**src/rtl/spi_slave_xfer.sv**
```systemverilog
// SPI target-side transfer engine: oversamples sck/nss/mosi in clk_i, deserialises RX words
// onto a valid/ready port and serialises TX words from a valid/ready port onto miso.
module spi_slave_xfer #(
  parameter int SYNC_STAGES = 2,
  parameter int DATA_WIDTH  = 32
) (
  input  logic                  clk_i,
  input  logic                  rst_n_i,
  input  logic                  cpol_i,
  input  logic                  cpha_i,
  input  logic                  lsb_i,
  input  logic [1:0]            dtb_i,
  input  logic                  spi_sck_i,
  input  logic                  spi_nss_i,
  input  logic                  spi_mosi_i,
  output logic                  spi_miso_o,
  input  logic                  tx_valid_i,
  output logic                  tx_ready_o,
  input  logic [DATA_WIDTH-1:0] tx_data_i,
  output logic                  rx_valid_o,
  input  logic                  rx_ready_i,
  output logic [DATA_WIDTH-1:0] rx_data_o,
  output logic                  busy_o,
  output logic                  ovf_o,
  output logic                  unf_o
);
  localparam int CNT_W = $clog2(DATA_WIDTH + 1);
  localparam int IDX_W = $clog2(DATA_WIDTH);

  typedef enum logic [1:0] {IDLE = 2'd0, LOAD = 2'd1, SHIFT = 2'd2, DONE = 2'd3} state_e;
  state_e state_q, state_d;

  logic [SYNC_STAGES-1:0] sck_sync_q, nss_sync_q, mosi_sync_q;
  logic                   sck_prev_q, nss_prev_q;
  logic                   sck_s, nss_s, mosi_s;

  assign sck_s  = sck_sync_q[SYNC_STAGES-1];
  assign nss_s  = nss_sync_q[SYNC_STAGES-1];
  assign mosi_s = mosi_sync_q[SYNC_STAGES-1];

  always_ff @(posedge clk_i or negedge rst_n_i) begin
    if (!rst_n_i) begin
      sck_sync_q  <= '0;
      nss_sync_q  <= '1;
      mosi_sync_q <= '0;
      sck_prev_q  <= 1'b0;
      nss_prev_q  <= 1'b1;
    end else begin
      sck_sync_q  <= {sck_sync_q[SYNC_STAGES-2:0], spi_sck_i};
      nss_sync_q  <= {nss_sync_q[SYNC_STAGES-2:0], spi_nss_i};
      mosi_sync_q <= {mosi_sync_q[SYNC_STAGES-2:0], spi_mosi_i};
      sck_prev_q  <= sck_s;
      nss_prev_q  <= nss_s;
    end
  end

  logic                  cpol_q, cpha_q, lsb_q;
  logic [1:0]            dtb_q;
  logic                  cpol_d, cpha_d, lsb_d;
  logic [1:0]            dtb_d;
  logic [DATA_WIDTH-1:0] tx_sr_q, tx_sr_d, rx_sr_q, rx_sr_d;
  logic [DATA_WIDTH-1:0] rx_data_q, rx_data_d;
  logic [CNT_W-1:0]      cnt_q, cnt_d;
  logic                  miso_q, miso_d;
  logic                  rx_valid_q, rx_valid_d;
  logic                  ovf_q, ovf_d;

  logic sck_rise, sck_fall, lead_edge, trail_edge, sample_edge, shift_edge, nss_fall;
  assign sck_rise    = sck_s & ~sck_prev_q;
  assign sck_fall    = ~sck_s & sck_prev_q;
  assign lead_edge   = cpol_q ? sck_fall : sck_rise;
  assign trail_edge  = cpol_q ? sck_rise : sck_fall;
  assign sample_edge = cpha_q ? trail_edge : lead_edge;
  assign shift_edge  = cpha_q ? lead_edge : trail_edge;
  assign nss_fall    = nss_prev_q & ~nss_s;

  logic [CNT_W-1:0]      n_bits;
  logic [IDX_W-1:0]      n_m1_q, n_m1_i;
  logic [DATA_WIDTH-1:0] load_word, tx_next, rx_lsb_ins, rx_mask;

  assign n_bits    = CNT_W'({dtb_q, 3'b000}) + CNT_W'(8);
  assign n_m1_q    = IDX_W'({dtb_q, 3'b111});
  assign n_m1_i    = IDX_W'({dtb_i, 3'b111});
  assign load_word = tx_valid_i ? tx_data_i : '0;
  assign tx_next   = lsb_q ? (tx_sr_q >> 1) : (tx_sr_q << 1);
  assign rx_mask   = {DATA_WIDTH{1'b1}} >> (CNT_W'(DATA_WIDTH) - n_bits);

  always_comb begin
    rx_lsb_ins         = rx_sr_q >> 1;
    rx_lsb_ins[n_m1_q] = mosi_s;
  end

  always_comb begin
    state_d = state_q;
    cpol_d  = cpol_q;
    cpha_d  = cpha_q;
    lsb_d   = lsb_q;
    dtb_d   = dtb_q;
    tx_sr_d = tx_sr_q;
    rx_sr_d = rx_sr_q;
    cnt_d   = cnt_q;
    miso_d  = miso_q;
    unique case (state_q)
      IDLE: begin
        miso_d = 1'b0;
        if (nss_fall) state_d = LOAD;
      end
      LOAD: begin
        if (nss_s) begin
          miso_d  = 1'b0;
          state_d = IDLE;
        end else begin
          cpol_d  = cpol_i;
          cpha_d  = cpha_i;
          lsb_d   = lsb_i;
          dtb_d   = dtb_i;
          tx_sr_d = load_word;
          rx_sr_d = '0;
          cnt_d   = '0;
          miso_d  = lsb_i ? load_word[0] : load_word[n_m1_i];
          state_d = SHIFT;
        end
      end
      SHIFT: begin
        if (nss_s) begin
          miso_d  = 1'b0;
          state_d = IDLE;
        end else if (sample_edge) begin
          rx_sr_d = lsb_q ? rx_lsb_ins : {rx_sr_q[DATA_WIDTH-2:0], mosi_s};
          cnt_d   = cnt_q + CNT_W'(1);
          if ((cnt_q + CNT_W'(1)) == n_bits) state_d = DONE;
        end else if (shift_edge && (cnt_q != '0)) begin
          // A shift edge before the first sample is either the cpha=1 leading edge or the
          // cpha=0 trailing edge left over from the previous word; LOAD already drove bit 0.
          tx_sr_d = tx_next;
          miso_d  = lsb_q ? tx_next[0] : tx_next[n_m1_q];
        end
      end
      DONE: begin
        if (nss_s) begin
          miso_d  = 1'b0;
          state_d = IDLE;
        end else begin
          state_d = LOAD;
        end
      end
      default: state_d = IDLE;
    endcase
  end

  // RX port: rx_data_o is stable while rx_valid_o is high; a word is consumed on any clk_i
  // edge with rx_valid_o && rx_ready_i. TX port: tx_ready_o pulses in the cycle tx_data_i is taken.
  always_comb begin
    rx_valid_d = rx_valid_q;
    rx_data_d  = rx_data_q;
    ovf_d      = 1'b0;
    if (state_q == DONE) begin
      if (!rx_valid_q || rx_ready_i) begin
        rx_valid_d = 1'b1;
        rx_data_d  = rx_sr_q & rx_mask;
      end else begin
        ovf_d = 1'b1;
      end
    end else if (rx_valid_q && rx_ready_i) begin
      rx_valid_d = 1'b0;
    end
  end

  always_ff @(posedge clk_i or negedge rst_n_i) begin
    if (!rst_n_i) begin
      state_q    <= IDLE;
      cpol_q     <= 1'b0;
      cpha_q     <= 1'b0;
      lsb_q      <= 1'b0;
      dtb_q      <= 2'b00;
      tx_sr_q    <= '0;
      rx_sr_q    <= '0;
      cnt_q      <= '0;
      miso_q     <= 1'b0;
      rx_valid_q <= 1'b0;
      rx_data_q  <= '0;
      ovf_q      <= 1'b0;
    end else begin
      state_q    <= state_d;
      cpol_q     <= cpol_d;
      cpha_q     <= cpha_d;
      lsb_q      <= lsb_d;
      dtb_q      <= dtb_d;
      tx_sr_q    <= tx_sr_d;
      rx_sr_q    <= rx_sr_d;
      cnt_q      <= cnt_d;
      miso_q     <= miso_d;
      rx_valid_q <= rx_valid_d;
      rx_data_q  <= rx_data_d;
      ovf_q      <= ovf_d;
    end
  end

  assign spi_miso_o = miso_q;
  assign tx_ready_o = (state_q == LOAD) && tx_valid_i;
  assign unf_o      = (state_q == LOAD) && !tx_valid_i;
  assign rx_valid_o = rx_valid_q;
  assign rx_data_o  = rx_data_q;
  assign busy_o     = (state_q != IDLE);
  assign ovf_o      = ovf_q;

endmodule
```
**config.mk**
```make
export PLATFORM = asap7
export DESIGN_NAME = spi_slave_xfer
export DESIGN_NICKNAME = d
export VERILOG_FILES = /design/src/rtl/spi_slave_xfer.sv
export SDC_FILE = /design/constraint.sdc
export NUM_CORES = 1
export LEC_CHECK = 0
export BUFFER_PORTS_ARGS = -buffer_cell BUFx2_ASAP7_75t_R
export CAP_MARGIN = 5
export CORE_MARGIN = 2
export CORE_UTILIZATION = 65
export CORNER = WC
export CTS_CLUSTER_DIAMETER = 50
export DETAILED_ROUTE_END_ITERATION = 10
export HOLD_SLACK_MARGIN = 15.0
export PLACE_DENSITY = 0.88
export REMOVE_ABC_BUFFERS = 1
export SKIP_CTS_REPAIR_TIMING = 1
export SLEW_MARGIN = 30
export SYNTH_ARGS = -nofsm -noshare
export SYNTH_HDL_FRONTEND = slang
export SYNTH_SLANG_ARGS = --single-unit
```
**constraint.sdc**
```tcl
# times in ps, capacitances in fF
create_clock -name clk_i -period 1023 [get_ports clk_i]
set_clock_uncertainty 20 [all_clocks]
set_input_delay 102.3 -clock clk_i [delete_from_list [all_inputs] [get_ports clk_i]]
set_output_delay 102.3 -clock clk_i [all_outputs]
set_load 2 [all_outputs]
```
[Word-level counts from Yosys, hierarchy flattened]
Cells that the tools add are included.
Cells by class
  add/subtract/negate cells: 3
  magnitude comparators: 3
  eq/ne operators: 16
  shift operators: 1
  muxes and demuxes: 47
  bitwise logic cells: 7
  reduce and logical (&&, ||, !) cells: 20
Operators with widths (number)
  2-to-1 mux 32 bit: 10
  case mux 32 bit (2 select lines): 2
  bitwise AND 32 bit: 1
  bitwise mux 32 bit: 1
  right shift 32 x 6 -> 32 bit (first input constant): 1
  2-to-1 mux 1 bit: 20
  2-to-1 mux 6 bit: 3
  != test 2 bit (second input constant): 7
  less-than comparator 5 x 6 -> 1 bit (second input constant): 2
  != test 3 bit (second input constant): 4
  case mux 6 bit (2 select lines): 1
  2-to-1 mux 2 bit: 5
  case mux 2 bit (4 select lines): 1
  adder 5 x 4 -> 6 bit (second input constant): 1
  adder 6 x 1 -> 6 bit (second input constant): 1
  equality test 6 bit: 1
  AND reduction 2 bit: 3
  AND reduction 3 bit: 2
  nonzero test 2 bit: 3
  nonzero test 6 bit: 1
  subtractor 6 bit (first input constant): 1
  >= comparator 5 x 1 -> 1 bit (second input constant): 1
  logical AND 1 bit: 5
  AND reduction 5 bit: 1
  other kinds (12): 19
Storage, ports and cells
  register bits: 120
  input bits: 44
  output and inout port bits: 38

[Depth between registers and ports, before layout]
Gate-level depths: netlist of the first run.
  depth in word-level cells: 9
  gate-level depth with buffers: 8
  mapped depth without buffers: 5

[Worst setup path before layout of the first run]
OpenSTA, ideal clock, no wires.
  path kind: reg2reg
  start point: reg cpol_q
  end point: reg tx_sr_q[1]
  library setup time: 40.9 ps
  arrival: 383.5 ps
  data required time: 962.1 ps
  path slack: 578.6 ps
  cell stages (with the launch flop): 8
  clock period less this slack: 444.4 ps
  cells stage by stage: DFFASRHQNx1 -> XOR2x1 -> OR3x1 -> AO211x2 -> AO21x2 -> BUFx12f -> BUFx12f -> AOI22x1
On the way
  longest elaborated chain between the ends: 5
RTL lines
  start, declared: RTL line 57  | logic cpol_q, cpha_q, lsb_q;
  start signal, assigned: RTL line 185  | cpol_q <= cpol_d;
  2-to-1 mux 1 bit, on equally long branches: RTL line 72, 71
  2-to-1 mux 1 bit: RTL line 74  | assign shift_edge = cpha_q ? lead_edge : trail_edge;
  logical AND 1 bit: RTL line 132  | end else if (shift_edge && (cnt_q != '0)) begin
  != test 2 bit (no source line)
  AND reduction 5 bit (no source line) (*)
  end signal, assigned: RTL line 189  | tx_sr_q <= tx_sr_d;
  end, declared: RTL line 61  | logic [DATA_WIDTH-1:0] tx_sr_q, tx_sr_d, rx_sr_q, rx_sr_d;
Mark *: on every way between the ends. The rest lies on a longest branch, timed or not.
A chain may end at the register's enable or synchronous reset.

[Final worst setup path of the first run]
  start point: reg state_q[1]
  end point: reg tx_sr_q[17]
On the way
  longest elaborated chain between the ends: 3
RTL lines
  start, declared: RTL line 31  | state_e state_q, state_d;
  start signal, assigned: RTL line 184  | state_q <= state_d;
  equality test 2 bit / equality test 2 x 1 -> 1 bit (equally long branches): RTL line 103  | unique case (state_q)
  != test 2 bit (no source line) / nonzero test 2 bit (equally long branches)
  AND reduction 5 bit (no source line)
Several ways; a longest one is shown, not always the timed one.

==> impl_results.md, run 1 <==
* Final min period at 753 ps
* Num rows at 46
* Setup ws final at 270 ps
* Vias at 7,492
* Achievable Freq at 1.33 GHz
* Clock buffer depth at 2
* Clock latency on the worst-skew pair at 125 ps
* Detailed Route WL at 2.09 mm
* Synth Area per Inst at 0.142 µm²
* Final hold viol count at 0
* CTS Sinks at 120
* Synthesized area at 104 µm²
* Worst vdd ir at 1090 µV
* Dpl hpwl at 1.43 mm
* Fillcell total at 748
* Setup WS pre-CTS at 294 ps
* Routability cong. at 0.588
* TritonRoute pass-1 iters at 4
* Final period utilization at 0.736
* Worst Min Path Start: tx_data_i[4]
* Synth warn at 1
* Vias in the first global route at 6,725
* FF-to-FF Start: state_q[1]
* Die X at 16.6 µm
* Iter 0 DRT Violations at 258
* Congestion Overflow GR at 0
* CP Capture Type: flip-flop
* Drt via density at 7.26
* Number of synthesized register bits at 120
* Asr flop ratio synth at 1.00
* Reg-to-reg slack, setup at 270 ps
* Post-synth cell types at 39
* Largest net degree at the start of global routing at 75
* Worst-margin pin slew at 218 ps
* CP max stage delay at 137 ps
* M3 wire len at 1.08 mm
* Static Leak at 1.20 µW
* First-pass GRT wire length at 3.36 mm
* Critical path data required time at 1108 ps
* Fin Hold WS at 18.9 ps
* Fraction of layout instances using a drive strength above 1 at 0.247
* Antenna viol nets, final at 0
* Synth-to-layout area growth at 16.6%
* RR Endpoint: tx_sr_q[17]
* Worst-path clk slew at 22 ps
* Type of the worst min-delay path: primary input to flip-flop
* H-tree Lvls at 4
* Tot GR Track Use at 0.0909
* CP max stage cell: DFFASRHQNx1
* Clock root buffer: BUFx4
* Final setup fails at 0
* Status: finished clean
* WL M2 at 676 µm
* Crit Path Max Fanout at 34
* Hold endpoint: tx_sr_q[4]
* R2r worst-path depth at 6
* Final non-filler cell total at 1,032
* WL per Instance at 2.02 µm
* DRC violations left at 0
* Max_cap viols at 0
* I/O pin count at 82
* Die area at 277 µm²
* Antenna cells at 0
* CP arrival at 838 ps
* WHS Path Cells at 4
* Die height at 16.6 µm
* CP Cell Sequence: INVx3 -> AND2x2 -> OA31x2 -> AO21x2 -> BUFx2 -> AOI22x1
* Post-synth top flop: DFFASRHQNx1
* Buffers and inverters on the worst path at 2
* Final core utilization at 0.777
* Uppermost layer routed: M5
* Power Density at 3320 nW/µm²
* RSZ-0062 raised after global routing: no
* Final net count at 971
* Max transition margin at 0.317
* CTS buffer count at 17
* Routed length on M4 at 273 µm
* Starting Density at 0.667
* Post-Synthesis Cells at 733
* Core ar. at 156 µm²
* Top delay family on crit path: compound AO/OA/AOI/OAI gates
* CTS tree: done
* Placed cells at 971
* CP Class: flip-flop to flip-flop
* CP Launch Type: flip-flop
* Port Buf Inserts at 81
* Slew Viols, Final at 0
* Sequential fraction of the synthesis area at 0.439
## cells in the final DEF, fill, tap and decap left out, types with 2 or more instances in the layout
cell type | Yosys | final
OAI21x1 | 28 | 28
XNOR2x2 | 2 | 2
BUFx8 | 0 | 4
XNOR2x1 | 2 | 2
AO21x2 | 2 | 2
AOI211x1 | 33 | 33
BUFx3 | 11 | 2
OA211x2 | 21 | 21
BUFx5 | 3 | 3
AO22x1 | 2 | 2
INVx3 | 1 | 4
INVx2 | 2 | 2
TIEHIx1 | 1 | 120
BUFx10 | 0 | 21
OR2x2 | 5 | 5
AND5x1 | 4 | 4
BUFx6f | 2 | 4
OA21x2 | 14 | 14
AOI22x1 | 32 | 32
AND3x1 | 26 | 26
BUFx2 | 42 | 109
AO211x2 | 3 | 3
OR3x1 | 41 | 41
INVx1 | 100 | 100
BUFx4 | 0 | 2
DFFASRHQNx1 | 120 | 120
AO21x1 | 81 | 81
NOR2x1 | 47 | 47
AO32x1 | 6 | 6
OA31x2 | 3 | 3
AOI21x1 | 4 | 4
AND4x1 | 26 | 26
AND2x2 | 26 | 26
NAND2x1 | 32 | 32
## power by group
| part | switching, µW | total [µW] | leakage, µW | internal, µW |
|---|---|---|---|---|
| clock network | 43.6 | 124 | 0.107 | 80.3 |
| registers | 25.1 | 150 | 0.265 | 125 |
| logic | 70.5 | 127 | 0.824 | 55.6 |
| total | 139 | 401 | 1.20 | 261 |
## tightest hold or removal path, cell delays in order
cell and delay, ps:
BUFx2 23, AND3x1 24, AOI211x1 19, AOI22x1 16
## metrics by stage
step	power [µW]	instance area, µm²	setup TNS, ps
floorplan	248	103	-1932
global placement	272	113	0
detailed placement	276	113	0
CTS	399	118	0
global route	415	121	0
finish	401	121	0
## how the worst max path moves through the flow
stage / startpoint / end / slack [ps] / cells past startpoint
6_report: state_q[1] / tx_sr_q[17] / 270 / 6
5_1_grt: state_q[1] / tx_sr_q[22] / 248 / 6
4_1_cts: state_q[1] / tx_sr_q[22] / 291 / 6
3_5_place_dp: state_q[1] / tx_sr_q[23] / 294 / 6
3_3_place_gp: state_q[1] / tx_sr_q[7] / 314 / 6
2_1_floorplan: lsb_q / rx_sr_q[7] / -254 / 4
## sequential cells by signal, summed over array words and instances, names as in the netlist, 2 cells and up
signal,count
sck_sync_q,2
nss_sync_q,2
cnt_q,6
mosi_sync_q,2
state_q,2
dtb_q,2
tx_sr_q,32
rx_data_o,32
rx_sr_q,32
## per-layer routing
layer  vias to the layer above  GRT usage
M3                         610      0.189
M6                           0          0
M7                           -          0
M1                        2780          -
M4                          71     0.0278
M5                           0     0.0257
M2                        4031      0.200
## cell usage after synthesis (26+ instances only)
library cell | instances | area share
AND3x1 | 26 | 0.022
AND2x2 | 26 | 0.022
AOI211x1 | 33 | 0.056
NOR2x1 | 47 | 0.040
AND4x1 | 26 | 0.026
OAI21x1 | 28 | 0.031
DFFASRHQNx1 | 120 | 0.44
INVx1 | 100 | 0.042
NAND2x1 | 32 | 0.027
BUFx2 | 42 | 0.030
AOI22x1 | 32 | 0.045
AO21x1 | 81 | 0.068
OR3x1 | 41 | 0.035
## area by class of cell
cell class / instances / area [µm²] / share of cell area
Timing Repair Buffer: 119 / 9.72 / 0.0804
Multi-Input combinational cell: 446 / 47.8 / 0.395
Inverter: 103 / 4.56 / 0.0377
Tie cell: 120 / 5.25 / 0.0434
Sequential cell: 120 / 45.5 / 0.376
Tap cell: 92 / 2.68 / 0.0222
Clock buffer: 28 / 5.10 / 0.0422
Clock inverter: 4 / 0.306 / 0.00253
## cells by family (layout without fill, tap and decap cells)
group,Yosys count,count (layout),share of synthesized area
flip-flops,120,120,0.439
AND/OR/NAND/NOR,210,210,0.183
other,1,120,0.000422
XOR/XNOR,5,5,0.00815
AO/OA/AOI/OAI,231,231,0.269
buffers and inverters,166,254,0.100
Note: power is estimated with default switching activity, not from simulation.
==> inputs of run 2 (changes only) <==
--- a/config.mk
+++ b/config.mk
@@ -8,12 +8,12 @@
 export BUFFER_PORTS_ARGS = -buffer_cell BUFx2_ASAP7_75t_R
 export CAP_MARGIN = 5
 export CORE_MARGIN = 2
-export CORE_UTILIZATION = 65
+export CORE_UTILIZATION = 54
 export CORNER = WC
 export CTS_CLUSTER_DIAMETER = 50
 export DETAILED_ROUTE_END_ITERATION = 10
 export HOLD_SLACK_MARGIN = 15.0
-export PLACE_DENSITY = 0.88
+export PLACE_DENSITY = 0.79
 export REMOVE_ABC_BUFFERS = 1
 export SKIP_CTS_REPAIR_TIMING = 1
 export SLEW_MARGIN = 30
==> constraint.sdc (replaced) <==
# times in ps, capacitances in fF
create_clock -name clk_i -period 610 [get_ports clk_i]
set_clock_uncertainty 20 [all_clocks]
set_input_delay 61 -clock clk_i [delete_from_list [all_inputs] [get_ports clk_i]]
set_output_delay 61 -clock clk_i [all_outputs]
set_load 2 [all_outputs]
==> run 2 against run 1 <==
Net effect: global-route usage is 1.4 points lower; first-iteration DRC count increased by 14%; combinational power rose by 72%; via count grew 2.5%; hold slack better by 3.0 ps; cell count increased by 7.8%; largest power group unchanged; highest routed layer unchanged.
==> impl_results.md, run 2 (synthesis gave the netlist of run 1 again) <==
* Reg-to-reg slack, setup at 108 ps
* Final hold viol count at 0
* Final setup fails at 0
* DRC violations left at 0
* Die height at 17.9 µm
* CP max stage cell: DFFASRHQNx1
* TritonRoute pass-1 iters at 4
* Commonest non-fill, non-tap cells in the layout: 184 x BUFx2, 120 x DFFASRHQNx1, 120 x TIEHIx1, 100 x INVx1, 81 x AO21x1
* CTS buffer count at 17
* Clock buffer depth at 2
* Worst-path clk slew at 20 ps
* Detailed Route WL at 2.11 mm
* CP Class: flip-flop to flip-flop
* Fraction of layout instances using a drive strength above 1 at 0.300
* I/O pin count at 82
* Clock root buffer: BUFx4
* CP Cell Sequence: XOR2x1 -> OR3x1 -> AO211x2 -> AO21x2 -> BUFx5 -> AOI22x1
* CP Launch Type: flip-flop
* WHS Path Cells at 5
* Placed cells at 987
* Type of the worst min-delay path: primary input to flip-flop
* RR Endpoint: tx_sr_q[21]
* Iter 0 DRT Violations at 293
* Final instance area at 126 µm²
* Routability cong. at 0.567
* First-pass GRT wire length at 3.30 mm
* CP Capture Type: flip-flop
* Static Leak at 1.25 µW
* Status: finished clean
* Final net count at 1,044
* Tot GR Track Use at 0.0774
* Hold endpoint: sck_sync_q[0]
* Max_cap viols at 0
* CTS Sinks at 120
* Dpl hpwl at 1.41 mm
* Worst-margin pin slew at 214 ps
* Slew Viols, Final at 0
* Crit Path Max Fanout at 32
* Clock latency on the worst-skew pair at 125 ps
* Final min period at 502 ps
* Buffers and inverters on the worst path at 1
* Drt via density at 6.90
* WL per Instance at 1.90 µm
* CP arrival at 565 ps
* Largest net degree at the start of global routing at 62
* Fin Hold WS at 21.9 ps
* Antenna viol nets, final at 0
* Synth-to-layout area growth at 21.5%
* Final non-filler cell total at 1,112
* Final period utilization at 0.824
* Antenna cells at 0
* Worst Min Path Start: spi_sck_i
* Vias at 7,677
* Top delay family on crit path: compound AO/OA/AOI/OAI gates
* Worst vdd ir at 2470 µV
* Num rows at 50
* RSZ-0062 raised after global routing: no
* FF-to-FF Start: cpol_q
* H-tree Lvls at 4
* Max transition margin at 0.332
* Critical path data required time at 673 ps
* Most common cell after layout, fill and taps aside: BUFx2
* R2r worst-path depth at 6
* TNS Setup at 0 ps
* Placed Area at 113 µm²
* Congestion Overflow GR at 0
* Die X at 17.9 µm
* CP max stage delay at 117 ps
* CTS tree: done
* Vias in the first global route at 6,593
* Achievable Freq at 1.99 GHz
* Port Buf Inserts at 81
* Core ar. at 186 µm²
* Die area at 319 µm²
* Starting Density at 0.558
* Power Density at 5440 nW/µm²
-- run 2: cell count changes in the layout (fill, tap and decap cells not counted) --
cell,previous run,this run
BUFx8,4,2
INVx5,0,1
BUFx2,109,184
BUFx4,2,1
BUFx16f,1,0
BUFx12f,1,0
BUFx3,2,5
BUFx6f,4,0
INVx3,4,1
BUFx10,21,24
BUFx5,3,5
-- run 2: power breakdown --
group          internal [µW]  switching, µW
logic                   97.7            120
registers                210           40.5
clock network            142           73.2
-- run 2: area by class of cell --
class	count	area (µm²)
inverter	103	4.56
timing repair buffer	192	14.4
fill	920	59.9
sequential	120	45.5
tie	120	5.25
multi-input combinational	446	47.8
clock buffer	29	5.39
clock inverter	2	0.190
tap	100	2.92
-- run 2: per-layer routing --
layer,track usage,routed length (µm),vias up,share of wire
M5,0.0188,50,0,0.024
M4,0.0289,243,61,0.12
M2,0.179,758,4208,0.36
M1,-,-,2925,-
M6,0,0,0,0
M7,0,0,-,0
M3,0.152,1060,483,0.50
-- run 2: worst min-delay path, stage by stage --
cell	delay (ps)
BUFx2	23
BUFx2	26
BUFx2	26
BUFx2	26
BUFx2	26
-- run 2: how the worst max path moves through the flow --
stage               depth (start not counted)        from     endpoint  slack, ps
detailed placement                          5  state_q[1]   rx_sr_q[0]        120
global placement                            5  state_q[1]   rx_sr_q[0]        121
global route                                3  state_q[0]       busy_o         91
CTS                                         3  state_q[0]       busy_o        106
finish                                      6      cpol_q  tx_sr_q[21]        108
floorplan                                   4       lsb_q   rx_sr_q[7]       -667
-- run 2: through the flow --
stage                     power (µW)  setup slack (ps)  utilization
after floorplan                  415              -667            -
after global placement           459               121        0.610
after detailed placement         462               120        0.610
after CTS                        677               106        0.640
after global routing             709              91.0        0.678
final                            685               108        0.678
==> inputs of run 3 (changes only) <==
--- a/config.mk
+++ b/config.mk
@@ -8,12 +8,12 @@
 export BUFFER_PORTS_ARGS = -buffer_cell BUFx2_ASAP7_75t_R
 export CAP_MARGIN = 5
 export CORE_MARGIN = 2
-export CORE_UTILIZATION = 54
+export CORE_UTILIZATION = 60
 export CORNER = WC
 export CTS_CLUSTER_DIAMETER = 50
 export DETAILED_ROUTE_END_ITERATION = 10
 export HOLD_SLACK_MARGIN = 15.0
-export PLACE_DENSITY = 0.79
+export PLACE_DENSITY = 0.83
 export REMOVE_ABC_BUFFERS = 1
 export SKIP_CTS_REPAIR_TIMING = 1
 export SLEW_MARGIN = 30
==> constraint.sdc (replaced) <==
# times in ps, capacitances in fF
create_clock -name clk_i -period 490 [get_ports clk_i]
set_clock_uncertainty 20 [all_clocks]
set_input_delay 49 -clock clk_i [delete_from_list [all_inputs] [get_ports clk_i]]
set_output_delay 49 -clock clk_i [all_outputs]
set_load 2 [all_outputs]
==> run 3 against run 2 <==
Net effect: power increased by 23%; clock power increased by 17%; design area increased by 1.8%; clock-buffer cell count decreased by 3; die area decreased by 7.8%; hold slack got worse by 4.6 ps; utilization increased by 7.9 points; global-route usage increased by 0.75 points; cell count increased by 2.4%; sequential power increased by 24%; critical path depth increased by 2.
==> impl_results.md, run 3 (synthesis gave the netlist of run 1 again) <==
* First-pass GRT wire length at 3.35 mm
* Setup WS pre-CTS at 17.3 ps
* Final setup fails at 0
* Die area at 294 µm²
* Antenna cells at 0
* CP Launch Type: flip-flop
* Top delay family on crit path: buffers and inverters
* CTS tree: done
* CP max stage cell: DFFASRHQNx1
* Commonest non-fill, non-tap cells in the layout: 206 x BUFx2, 120 x DFFASRHQNx1, 120 x TIEHIx1, 100 x INVx1, 81 x AO21x1
* Routability cong. at 0.589
* Worst-margin pin slew at 184 ps
* Die height at 17.1 µm
* CP Class: flip-flop to flip-flop
* DRC violations left at 0
* Final min period at 482 ps
* Fillcell total at 835
* Setup ws final at 7.94 ps
* R2r worst-path depth at 8
* Buffers and inverters on the worst path at 4
* Slew Viols, Final at 0
* Congestion Overflow GR at 0
* Worst vdd ir at 2470 µV
* H-tree Lvls at 4
* Clock buffer depth at 2
* Core ar. at 169 µm²
* Final Power at 843 µW
* CP max stage delay at 116 ps
* Num rows at 48
* Crit Path Max Fanout at 34
* Reg-to-reg slack, setup at 8 ps
* Starting Density at 0.613
* Final hold viol count at 0
* CP Capture Type: flip-flop
* CTS Sinks at 120
* Port Buf Inserts at 81
* Final net count at 1,075
* Fin Hold WS at 17.3 ps
* Final period utilization at 0.984
* Iter 0 DRT Violations at 188
* Drt via density at 6.95
* Die X at 17.1 µm
* CTS buffer count at 17
* I/O pin count at 82
* Type of the worst min-delay path: primary input to async pin
* Clock root buffer: BUFx4
* Detailed Route WL at 2.22 mm
* Status: finished clean
* RR Endpoint: tx_sr_q[12]
* FF-to-FF Start: state_q[0]
* Achievable Freq at 2.07 GHz
* Critical path data required time at 555 ps
* Worst-path clk slew at 21 ps
* CP Cell Sequence: BUFx3 -> BUFx3 -> NAND2x1 -> BUFx5 -> AND3x1 -> BUFx2 -> AOI211x1 -> AOI22x1
* TritonRoute pass-1 iters at 4
* Tot GR Track Use at 0.0849
* Max_cap viols at 0
* Vias in the first global route at 6,787
* Largest net degree at the start of global routing at 59
* Final non-filler cell total at 1,139
* Synth-to-layout area growth at 23.6%
* Dpl hpwl at 1.50 mm
* WL per Instance at 1.95 µm
* Antenna viol nets, final at 0
* Most common cell after layout, fill and taps aside: BUFx2
* Clock latency on the worst-skew pair at 124 ps
* Fraction of layout instances using a drive strength above 1 at 0.321
* Final instance area at 128 µm²
* Most frequent CP cell: BUFx3
* Placed cells at 1,004
* Static Leak at 1.30 µW
* Max transition margin at 0.426
* Power Density at 6580 nW/µm²
* CP arrival at 547 ps
* Placed Area at 115 µm²
* Vias at 7,919
[run 3: how the worst max path moves through the flow]
| stage | start | to | slack, ps | cells after the start |
|---|---|---|---|---|
| finish | state_q[0] | tx_sr_q[12] | 8 | 8 |
| global route | cpha_q | tx_sr_q[25] | -2 | 6 |
| CTS | state_q[0] | busy_o | -10 | 3 |
| detailed placement | cpha_q | tx_sr_q[31] | 17 | 6 |
| global placement | cpha_q | rx_sr_q[20] | 26 | 6 |
| floorplan | lsb_q | rx_sr_q[7] | -787 | 4 |
[run 3: through the flow]
stage	utilization	TNS, ps
floorplan	-	-34670
global placement	0.681	0
detailed placement	0.681	0
CTS	0.711	-10.1
global route	0.757	-3.33
finish	0.757	0
[run 3: cell type report]
class | instances | area, µm² | area share
tie cells | 120 | 5.25 | 0.0409
repair buffers | 223 | 17.1 | 0.133
well taps | 96 | 2.80 | 0.0218
clock inverters | 5 | 0.365 | 0.00284
inverters | 103 | 4.56 | 0.0356
clock buffers | 26 | 4.86 | 0.0379
flip-flops and latches | 120 | 45.5 | 0.355
multi-input cells | 446 | 47.8 | 0.373
[run 3: worst min-delay path: stages]
cell	delay (ps)
BUFx2	19
BUFx2	22
BUFx2	23
BUFx5	36
BUFx2	52
[run 3: where the power goes]
group / switching, µW / internal, µW
sequential: 49.7 / 261
clock: 90.7 / 161
combinational: 153 / 126
total: 294 / 548
[run 3: per-layer routing]
layer	GRT usage	routed length (µm)	share of wire
M2	0.186	743	0.33
M3	0.176	1160	0.52
M4	0.0276	255	0.11
M5	0.0228	61	0.027
M6	0	0	0
M7	0	0	0
